**config.mk**
```make
export PLATFORM = ihp-sg13g2
export DESIGN_NAME = switch_debounce
export DESIGN_NICKNAME = d
export VERILOG_FILES = /design/src/rtl/switch_debounce_pkg.sv /design/src/rtl/debounce_bit.sv /design/src/rtl/switch_debounce.sv
export SDC_FILE = /design/constraint.sdc
export NUM_CORES = 1
export LEC_CHECK = 0
export BUFFER_PORTS_ARGS = -buffer_cell sg13g2_buf_4
export CAP_MARGIN = 40
export CORE_MARGIN = 22
export CORE_UTILIZATION = 60
export CTS_CLUSTER_DIAMETER = 50
export DETAILED_ROUTE_END_ITERATION = 12
export PLACE_DENSITY_LB_ADDON = 0.15
export REMOVE_ABC_BUFFERS = 1
export SYNTH_ARGS = -nofsm -noshare
export SYNTH_HDL_FRONTEND = slang
export SYNTH_HIERARCHICAL = 1
export SYNTH_SLANG_ARGS = --single-unit
```
**constraint.sdc**
```tcl
create_clock -name clk -period 1.1 [get_ports clk]
set_input_delay 0.055 -clock clk [delete_from_list [all_inputs] [get_ports clk]]
set_output_delay 0.055 -clock clk [all_outputs]
set_load 0.01 [all_outputs]
```
**src/rtl/switch_debounce_pkg.sv**
```systemverilog
// Shared types and default sizing for the switch debouncer.
package switch_debounce_pkg;

    typedef enum logic {
        DEB_STABLE   = 1'b0,
        DEB_COUNTING = 1'b1
    } deb_state_t;

    localparam int DEB_WIDTH   = 4;
    localparam int DEB_CNT_MAX = 15;

endpackage

```
**src/rtl/debounce_bit.sv**
```systemverilog
// Single-bit debounce filter: optional 2-flop synchronizer (SWITCH_DEBOUNCE_SYNC_EN),
// saturating run counter, two-state FSM and registered edge pulses.
module debounce_bit
    import switch_debounce_pkg::*;
#(
    parameter int CNT_MAX = DEB_CNT_MAX,
    parameter int CNT_W   = $clog2(CNT_MAX + 1)
) (
    input  logic clk,
    input  logic reset,
    input  logic sw_i,
    output logic y_o,
    output logic rise_o,
    output logic fall_o,
    output logic pulse_d_o
);

    logic s;

`ifdef SWITCH_DEBOUNCE_SYNC_EN
    logic [1:0] sync_q, sync_d;

    always_comb sync_d = {sync_q[0], sw_i};

    always_ff @(posedge clk) begin
        if (reset) sync_q <= '0;
        else       sync_q <= sync_d;
    end

    assign s = sync_q[1];
`else
    assign s = sw_i;
`endif

    deb_state_t       state_q, state_d;
    logic [CNT_W-1:0] cnt_q, cnt_d;
    logic             y_q, y_d;
    logic             rise_q, rise_d;
    logic             fall_q, fall_d;
    logic             differ, accept;

    always_ff @(posedge clk) begin
        if (reset) begin
            state_q <= DEB_STABLE;
            cnt_q   <= '0;
            y_q     <= 1'b0;
            rise_q  <= 1'b0;
            fall_q  <= 1'b0;
        end else begin
            state_q <= state_d;
            cnt_q   <= cnt_d;
            y_q     <= y_d;
            rise_q  <= rise_d;
            fall_q  <= fall_d;
        end
    end

    // A run of CNT_MAX differing samples is accepted on its last sample, so
    // the counter tops out at CNT_MAX-1 and never wraps.
    always_comb begin
        differ  = (s != y_q);
        accept  = differ && (cnt_q == CNT_W'(CNT_MAX - 1));
        state_d = DEB_STABLE;
        cnt_d   = '0;
        if (differ && !accept) begin
            state_d = DEB_COUNTING;
            cnt_d   = (state_q == DEB_COUNTING) ? cnt_q + CNT_W'(1) : CNT_W'(1);
        end
    end

    always_comb begin
        y_d    = y_q;
        rise_d = 1'b0;
        fall_d = 1'b0;
        if (accept) begin
            y_d    = s;
            rise_d = s;
            fall_d = ~s;
        end
    end

    assign y_o       = y_q;
    assign rise_o    = rise_q;
    assign fall_o    = fall_q;
    assign pulse_d_o = rise_d | fall_d;

endmodule

```
**src/rtl/switch_debounce.sv**
```systemverilog
// Debounced switch bank: WIDTH independent filters plus a registered any-change strobe.
// Define SWITCH_DEBOUNCE_SYNC_EN to put a 2-flop synchronizer in front of each filter.
module switch_debounce
    import switch_debounce_pkg::*;
#(
    parameter int WIDTH   = DEB_WIDTH,
    parameter int CNT_MAX = DEB_CNT_MAX,
    parameter int CNT_W   = $clog2(CNT_MAX + 1)
) (
    input  logic             clk,
    input  logic             reset,
    input  logic [WIDTH-1:0] sw,
    output logic [WIDTH-1:0] y,
    output logic [WIDTH-1:0] rise,
    output logic [WIDTH-1:0] fall,
    output logic             changed
);

    logic [WIDTH-1:0] pulse_d;
    logic             changed_q, changed_d;

    for (genvar g = 0; g < WIDTH; g++) begin : g_bit
        debounce_bit #(
            .CNT_MAX (CNT_MAX),
            .CNT_W   (CNT_W)
        ) u_bit (
            .clk       (clk),
            .reset     (reset),
            .sw_i      (sw[g]),
            .y_o       (y[g]),
            .rise_o    (rise[g]),
            .fall_o    (fall[g]),
            .pulse_d_o (pulse_d[g])
        );
    end

    // Built from next-cycle pulses so it lines up with rise/fall.
    always_comb changed_d = |pulse_d;

    always_ff @(posedge clk) begin
        if (reset) changed_q <= 1'b0;
        else       changed_q <= changed_d;
    end

    assign changed = changed_q;

endmodule

```
==> results.json, run 1 <==
{
  "outcome": "completed",
  "area_growth_pct": 25.6,
  "yosysMostFrequentCell": "dfrbpq_1",
  "endpoint_kind": "flip-flop",
  "io_buffers": 18,
  "cp-start-kind": "flip-flop",
  "synth_cell_types": 20,
  "finalNetCount": 212,
  "hold_start": "g_bit[0].u_bit/state_q",
  "h-tree-depth": 3,
  "setup_ws_ps": 88.1,
  "synth_area_leaders": "dfrbpq_1 (59%), and3_1 (5.5%), xnor2_1 (4.2%)",
  "finalSetupViolCount": 0,
  "placed_cells": 189,
  "ys.warnings.count": 7,
  "skew_ps": 7.36,
  "post-cts-setup-buffers": 0,
  "nFillCells": 182,
  "dr.first_iter.drc_count": 51,
  "synth_cells": 140,
  "maxCapViolCount": 0,
  "tap-cell-count": 0,
  "busiest_layer": "Metal2",
  "worstPathRequired_ps": 1230,
  "path_class": "flip-flop to flip-flop",
  "grtUsageTotal_pct": 4.94,
  "slew_viol_final": 0,
  "use_metal4_pct": 0,
  "insertedDiodeCount": 0,
  "tritoncts": "done",
  "grt_antenna_before_repair": 0,
  "place_hpwl_um": 3150,
  "avgRoutedWirePerCell_um": 19.2,
  "hold_viol": 0,
  "worstPathArrival_ps": 1140,
  "drc": 0,
  "die-width_um": 112,
  "fin_cells": 211,
  "place_congestion": 0.518,
  "postRouteWirelength_um": 4050,
  "metal2_usage_pct": 12.5,
  "use_metal3_pct": 7.82,
  "syn_area_per_cell_um2": 19.6,
  "vias": 1122,
  "synthTopCellsByCount": "dfrbpq_1 (33), and3_1 (12), nand2_1 (12)",
  "vdd_drop_max_v": 0.00408,
  "drive_gt1_share_pct": 19.0,
  "fin_crit_sh_pct": 92.0,
  "yosysTopAreaCell": "dfrbpq_1",
  "grt_overflow": 0,
  "cts_sinks": 33,
  "synth_ff_type": "dfrbpq_1",
  "powerDensity_nw_per_um2": 631,
  "crit_path_start": "g_bit[1].u_bit/cnt_q[1]",
  "die-area_um2": 12500,
  "rsz0062_at_grt": "no",
  "p_leak_nw": 73.6,
  "cts_buffers": 9,
  "worst_slew_pin_slew_ps": 261,
  "fin_setup_tns_ps": 0,
  "grt_pass1_wl_um": 6690,
  "clkLatencyLatePin_ps": 240,
  "fmax_mhz": 988,
  "clkTransAtPathRegs_ps": 60,
  "ys_ff_latch": 33,
  "critPathMaxFanout": 5,
  "die_h_um": 112,
  "core_area_um2": 4320,
  "grt_max_degree": 9,
  "max_slew_margin_pct": 89.6,
  "detail-route-antenna-nets": 0,
  "rr_startpoint": "g_bit[1].u_bit/cnt_q[1]",
  "pre_cts_ws_ps": 195,
  "initial_core_util_pct": 63.7,
  "ys_seq_area_share_pct": 58.8,
  "via_per_inst": 5.32,
  "synth_top_area_share_pct": 58.8,
  "clock_path_buffers": 2,
  "grt_pass1_vias": 1171,
  "hold_class": "flip-flop to flip-flop",
  "drtPass1Iterations": 4,
  "period_needed_ps": 1010,
  "ioPinCount": 19,
  "num_rows": 17,
  "root_buffer": "buf_2",
  "drv_fanout": 0,
  "netlist_area_um2": 2750
}
state kept, by name (all words and copies together) (netlist names):
signal / flops
g_bit.u_bit/y_o: 4
changed: 1
g_bit.u_bit/rise_o: 4
g_bit.u_bit/cnt_q: 16
g_bit.u_bit/state_q: 4
g_bit.u_bit/fall_o: 4
where the power goes:
part	internal, W	switching, W	total (W)
sequential	0.00163	0.0000131	0.00164
combinational	0.0000371	0.0000407	0.0000779
clock	0.000180	0.000277	0.000457
total	0.00185	0.000331	0.00218
per-layer routing:
layer	wire length (um)	share of wire, %
Metal2	2160	53
Metal4	148	3.7
Metal3	1750	43
Metal5	0	0
final cells by class:
cell class	count	area, um^2	share of cell area, %
Tie cell	33	240	6.94
Inverter	4	21.8	0.631
Timing Repair Buffer	27	381	11.0
Sequential cell	33	1620	46.8
Clock inverter	7	38.1	1.10
Clock buffer	9	81.6	2.36
Multi-Input combinational cell	98	1070	31.1
final timing paths:
| kind | end | cells past startpoint | slack (ps) |
|---|---|---|---|
| min | g_bit[0].u_bit/cnt_q[3] | 1 | 310 |
| max reg2reg | g_bit[1].u_bit/y_o | 4 | 90 |
| min reg2reg | g_bit[0].u_bit/cnt_q[3] | 1 | 310 |
| max | g_bit[1].u_bit/y_o | 4 | 90 |
layout by cell type, fill, tap and decap left out:
master         count
dfrbpq_1          33
mux2_2             4
nand2b_1           8
nand3_1            4
nor4_2             1
buf_1              3
and3_1            12
a21o_1             4
and2_2             4
buf_4             18
nor2b_2            4
nor3_1             8
nand2_1           12
and2_1             4
dlygate4sd3_1      6
inv_1             11
nor2_1             9
buf_2              9
nor2b_1            4
tiehi             33
a21oi_1            4
xor2_1             4
a221oi_1           4
xnor2_1            8
kinds of logic after synthesis:
kind of cell,after synthesis,synth area share [%]
flops,33,58.8
simple gates,70,24.6
buf+inv,4,0.792
other cells,5,1.32
mux,4,2.90
compound gates,12,5.28
xor+xnor,12,6.34
worst max-delay path, stage by stage (launching register included):
cell and delay, ps:
dfrbpq_1 220, and2_2 150, a21o_1 110, a21oi_1 60, dlygate4sd3_1 370
timing repair:
action,4_1_cts,5_1_grt
hold buffers,6,0
hold endpoints to repair,9,0
gates resized for setup,0,0
metrics by stage:
step	utilization [%]	total power (W)	cell area, um^2	hold slack (ps)
6_report	80.0	0.00218	3450	315
5_1_grt	80.0	0.00225	3450	320
4_1_cts	80.0	0.00219	3450	316
3_5_place_dp	74.9	0.00173	3240	223
3_3_place_gp	74.9	0.00173	3240	221
2_1_floorplan	-	0.00170	2950	108
(Power assumes the default switching activity.)
==> run 2: changes to the inputs <==
Settings changed: BUFFER_PORTS_ARGS -buffer_cell sg13g2_buf_4 to unset, DONT_BUFFER_PORTS set to 1, HOLD_SLACK_MARGIN set to 0.02.
==> run 2 against run 1 <==
Against the previous run: flip-flop and latch count stayed put; sequential power is essentially flat; utilization is 6.1 points lower; register-to-register slack barely moved; cell area down 7.6%; power shrank 0.93%; critical path type unchanged; critical endpoint is now g_bit[3].u_bit/y_o; largest cell class unchanged.
==> results.json, run 2 (synthesis results as in run 1) <==
{
  "drive_gt1_share_pct": 11.4,
  "regMostFlops": "g_bit.u_bit/cnt_q",
  "wl_metal3_um": 1760,
  "tritoncts": "done",
  "fin_setup_tns_ps": 0,
  "largest_register_ffs": 16,
  "placed_cells": 168,
  "ioPinCount": 19,
  "final_cell_mix": "dfrbpq_1 (33), tiehi (33), nand2_1 (12), and3_1 (12), inv_1 (11)",
  "die_h_um": 112,
  "cts_hold_buffers": 6,
  "r2r-end": "g_bit[3].u_bit/y_o",
  "clkLatencyLatePin_ps": 240,
  "vdd_drop_max_v": 0.00471,
  "path_class": "flip-flop to flip-flop",
  "finalNetCount": 194,
  "drc": 0,
  "cts_sinks": 33,
  "drv_fanout": 0,
  "avgRoutedWirePerCell_um": 19.7,
  "grt_antenna_before_repair": 0,
  "slowest_delay_ps": 380,
  "die-width_um": 112,
  "critPathMaxFanout": 4,
  "powerDensity_nw_per_um2": 676,
  "crit_path_start": "g_bit[3].u_bit/cnt_q[3]",
  "rsz0062_at_grt": "no",
  "outcome": "completed",
  "drtPass1Iterations": 4,
  "worst_slew_pin_slew_ps": 252,
  "place_hpwl_um": 2780,
  "worstPathBufferInverterCount": 1,
  "fmax_mhz": 986,
  "rr_worst_depth": 4,
  "slowest_stage": "dlygate4sd3_1",
  "place_area_um2": 2950,
  "place_congestion": 0.513,
  "root_buffer": "buf_2",
  "nFillCells": 191,
  "fin_area_um2": 3190,
  "crit_family": "buffers and inverters",
  "tap-cell-count": 0,
  "initial_core_util_pct": 63.7,
  "skew_ps": 4.64,
  "multi_input_area_um2": 1070,
  "detail-route-antenna-nets": 0,
  "via_per_inst": 5.25,
  "clkTransAtPathRegs_ps": 50,
  "rr_startpoint": "g_bit[3].u_bit/cnt_q[3]",
  "path_cells": "nor2b_2 > a21o_1 > a21oi_1 > dlygate4sd3_1",
  "h-tree-depth": 3,
  "maxCapViolCount": 0,
  "wl_metal2_um": 2000,
  "core_area_um2": 4320,
  "wl_metal4_um": 45,
  "cp.depth": 4,
  "die-area_um2": 12500,
  "grt_max_degree": 22,
  "fin_crit_sh_pct": 92.2,
  "io_buffers": 0,
  "grtUsageTotal_pct": 4.62,
  "hold_class": "primary input to flip-flop",
  "cp-endpoint": "g_bit[3].u_bit/y_o",
  "endpoint_kind": "flip-flop",
  "finalSetupViolCount": 0,
  "grt_overflow": 0,
  "grt_pass1_wl_um": 6190,
  "period_needed_ps": 1010,
  "num_rows": 17,
  "insertedDiodeCount": 0,
  "reg2reg_slack_ps": 90,
  "post-cts-setup-buffers": 0,
  "max_slew_margin_pct": 89.9,
  "p_leak_nw": 86.0,
  "ctsResizeCount": 0,
  "hold_viol": 0,
  "area_growth_pct": 16.1,
  "cts_buffers": 9,
  "grt_pass1_vias": 1064,
  "postRouteWirelength_um": 3800,
  "slew_viol_final": 0,
  "whs_ps": 35.9,
  "clock_path_buffers": 2,
  "fin_cells": 193,
  "vias": 1014,
  "cp-start-kind": "flip-flop",
  "fin_util_pct": 73.9,
  "seq_area_um2": 1620,
  "worstPathArrival_ps": 1150,
  "dr.first_iter.drc_count": 32,
  "worstPathRequired_ps": 1230
}
[run 2: cell types whose count changed in the layout (fill, tap and decap cells not counted)]
cell / previous run / this run
buf_4: 18 / 0
[run 2: layout make-up]
| type | count | share of cell area [%] |
|---|---|---|
| Clock buffer | 9 | 2.56 |
| Clock inverter | 7 | 1.19 |
| Inverter | 4 | 0.682 |
| Multi-Input combinational cell | 98 | 33.7 |
| Sequential cell | 33 | 50.7 |
| Tie cell | 33 | 7.50 |
| Timing Repair Buffer | 9 | 3.75 |
[run 2: how the worst min path moves through the flow]
stage           from                       to  slack (ps)  depth (start not counted)
2_1_floorplan  reset       g_bit[0].u_bit/y_o         110                          1
5_1_grt        sw[2]  g_bit[2].u_bit/cnt_q[3]          20                          3
3_5_place_dp   reset       g_bit[3].u_bit/y_o         120                          1
3_3_place_gp   reset       g_bit[2].u_bit/y_o         120                          1
4_1_cts        sw[2]  g_bit[2].u_bit/cnt_q[3]          30                          3
6_report       sw[2]  g_bit[2].u_bit/cnt_q[3]          40                          3
[run 2: through the flow]
stage	setup WS, ps	total power (W)
3_5_place_dp	184	0.00171
2_1_floorplan	326	0.00170
4_1_cts	56.5	0.00217
5_1_grt	27.2	0.00222
3_3_place_gp	211	0.00171
6_report	85.9	0.00216
[run 2: tightest hold or removal path: cells and delay by family]
kind / cells / cell delay [ps]
XOR/XNOR: 1 / 80
AND/OR/NAND/NOR: 2 / 110
[run 2: power by group]
group	switching [W]	internal (W)	total [W]
registers	0.0000127	0.00163	0.00164
logic	0.0000372	0.0000288	0.0000660
clock network	0.000268	0.000179	0.000448
total	0.000318	0.00184	0.00216
[run 2: layer usage]
layer / track usage, % / vias to the layer above / share of wire, %
Metal2: 11.4 / 440 / 52
Metal3: 7.59 / 12 / 46
Metal1: - / 562 / -
Metal5: 0 / - / 0
Metal4: 0 / 0 / 1.2
==> run 3: changes to the inputs <==
Settings changed: CORE_UTILIZATION 60 to 54.
Clock period 1.1 ns to 0.9 ns, I/O delays scaled along.
==> run 3 against run 2 <==
Against the previous run: the run now ends with hold timing unresolved; wire length rose by 7.7%; worst setup slack worse by 50 ps; maximum frequency grew 17%; flip-flop and latch count is the same; utilization fell by 6.0 points; critical path depth fell by 1; largest power group unchanged.
==> results.json, run 3 (synthesis results as in run 1) <==
{
  "drtPass1Iterations": 4,
  "slowest_stage": "a221oi_1",
  "largest_register_ffs": 16,
  "final_cell_mix": "tiehi (33), dfrbpq_1 (28), buf_1 (18), nand2_1 (12), and3_1 (12)",
  "maxCapViolCount": 0,
  "finalSetupViolCount": 0,
  "outcome": "complete, but fails checks",
  "insertedDiodeCount": 0,
  "grt_max_degree": 22,
  "area_growth_pct": 19.5,
  "critPathMaxFanout": 5,
  "path_cells": "nand2b_1 > a221oi_1 > and3_1",
  "nFillCells": 229,
  "rsz0062_at_grt": "yes",
  "clkLatencyLatePin_ps": 210,
  "avgRoutedWirePerCell_um": 20.1,
  "via_per_inst": 5.25,
  "path_class": "flip-flop to flip-flop",
  "slowest_delay_ps": 260,
  "core_area_um2": 4830,
  "seq_area_um2": 1630,
  "dr.first_iter.drc_count": 104,
  "clkTransAtPathRegs_ps": 40,
  "cts_sinks": 33,
  "max_slew_margin_pct": 89.7,
  "io_buffers": 0,
  "grt_pass1_vias": 1038,
  "die_h_um": 115,
  "grt_pass1_wl_um": 6230,
  "hold_viol": 23,
  "vias": 1070,
  "vdd_drop_max_v": 0.00310,
  "rr_startpoint": "g_bit[3].u_bit/y_o",
  "fin_area_um2": 3280,
  "finalNetCount": 205,
  "drv_fanout": 0,
  "cp-start-kind": "flip-flop",
  "whs_ps": -120,
  "powerDensity_nw_per_um2": 864,
  "clock_path_buffers": 2,
  "place_hpwl_um": 2890,
  "drc": 0,
  "reg2reg_slack_ps": 40,
  "h-tree-depth": 3,
  "num_rows": 18,
  "crit_path_start": "g_bit[3].u_bit/y_o",
  "r2r-end": "g_bit[3].u_bit/cnt_q[1]",
  "cp-endpoint": "g_bit[3].u_bit/cnt_q[1]",
  "multi_input_area_um2": 1080,
  "skew_ps": 4.67,
  "die-area_um2": 13300,
  "violations": "hold timing",
  "initial_core_util_pct": 56.9,
  "slew_viol_final": 0,
  "tap-cell-count": 0,
  "worst_slew_pin_slew_ps": 259,
  "tritoncts": "done",
  "endpoint_kind": "flip-flop",
  "fin_crit_sh_pct": 96.0,
  "worstPathRequired_ps": 990,
  "postRouteWirelength_um": 4100,
  "grt_overflow": 0,
  "cts_buffers": 9,
  "rr_worst_depth": 3,
  "fmax_mhz": 1160,
  "root_buffer": "buf_4",
  "fin_setup_tns_ps": 0,
  "final_common_cell": "tiehi",
  "worstPathArrival_ps": 960,
  "place_congestion": 0.518,
  "regMostFlops": "g_bit.u_bit/cnt_q",
  "p_leak_nw": 112,
  "drive_gt1_share_pct": 14.7,
  "grt_antenna_before_repair": 0,
  "die-width_um": 115,
  "place_area_um2": 3010,
  "hold_class": "primary input to flip-flop",
  "period_needed_ps": 864,
  "ioPinCount": 19,
  "detail-route-antenna-nets": 0,
  "grtUsageTotal_pct": 4.26
}
-- run 3: cell types whose count changed in the layout (fill, tap and decap cells not counted) --
cell,delta
dfrbpq_2,+5
buf_1,+15
nand2b_2,+1
buf_2,-7
nand2b_1,-1
dfrbpq_1,-5
buf_4,+9
dlygate4sd3_1,-6
-- run 3: repair_timing --
action | 4_1_cts | 5_1_grt
setup endpoints to repair | 3 | 9
hold endpoints to repair | 25 | 26
setup buffers | 5 | 7
pin swaps | 2 | 6
resized for setup | 0 | 6
-- run 3: per-stage QoR --
step	hold slack, ps	worst slack, ps	utilization [%]	std cells	power, W
2_1_floorplan	97.7	126	-	168	0.00208
3_3_place_gp	106	60.6	62.3	176	0.00209
3_5_place_dp	108	8.75	62.3	176	0.00210
4_1_cts	-125	7.04	66.6	197	0.00285
5_1_grt	-143	-23.7	67.9	204	0.00293
6_report	-120	36.2	67.9	204	0.00284
-- run 3: layout make-up --
class                   instances  share of cell area, %
inverters                       4                  0.663
tie cells                      33                   7.29
flip-flops and latches         33                   49.5
clock buffers                   9                   3.98
clock inverters                 7                   1.16
multi-input cells              98                   32.9
repair buffers                 20                   4.53
-- run 3: worst min path at each step --
stage               start  slack [ps]                  to  depth (start not counted)
finish              reset        -120  g_bit[2].u_bit/y_o                          1
global route        reset        -140  g_bit[2].u_bit/y_o                          1
CTS                 reset        -120  g_bit[3].u_bit/y_o                          1
detailed placement  reset         110  g_bit[3].u_bit/y_o                          1
global placement    reset         110  g_bit[2].u_bit/y_o                          1
floorplan           reset         100  g_bit[0].u_bit/y_o                          1
-- run 3: routing by layer --
layer	GRT usage, %	vias to the layer above	routed length (um)
Metal3	6.69	29	1780
Metal2	10.9	454	2160
Metal1	-	587	-
Metal5	0	-	0
Metal4	0.0350	0	154
-- run 3: power breakdown --
| group | total [W] | switching, W | internal (W) |
|---|---|---|---|
| registers | 0.00201 | 0.0000100 | 0.00200 |
| clock network | 0.000752 | 0.000363 | 0.000389 |
| logic | 0.0000737 | 0.0000428 | 0.0000309 |
-- run 3: critical path: cells and delay by family (launching register included) --
family             cells  cell delay (ps)
and+or+nand+nor        2              280
AOI/OAI and AO/OA      1              260
DFF                    1              210
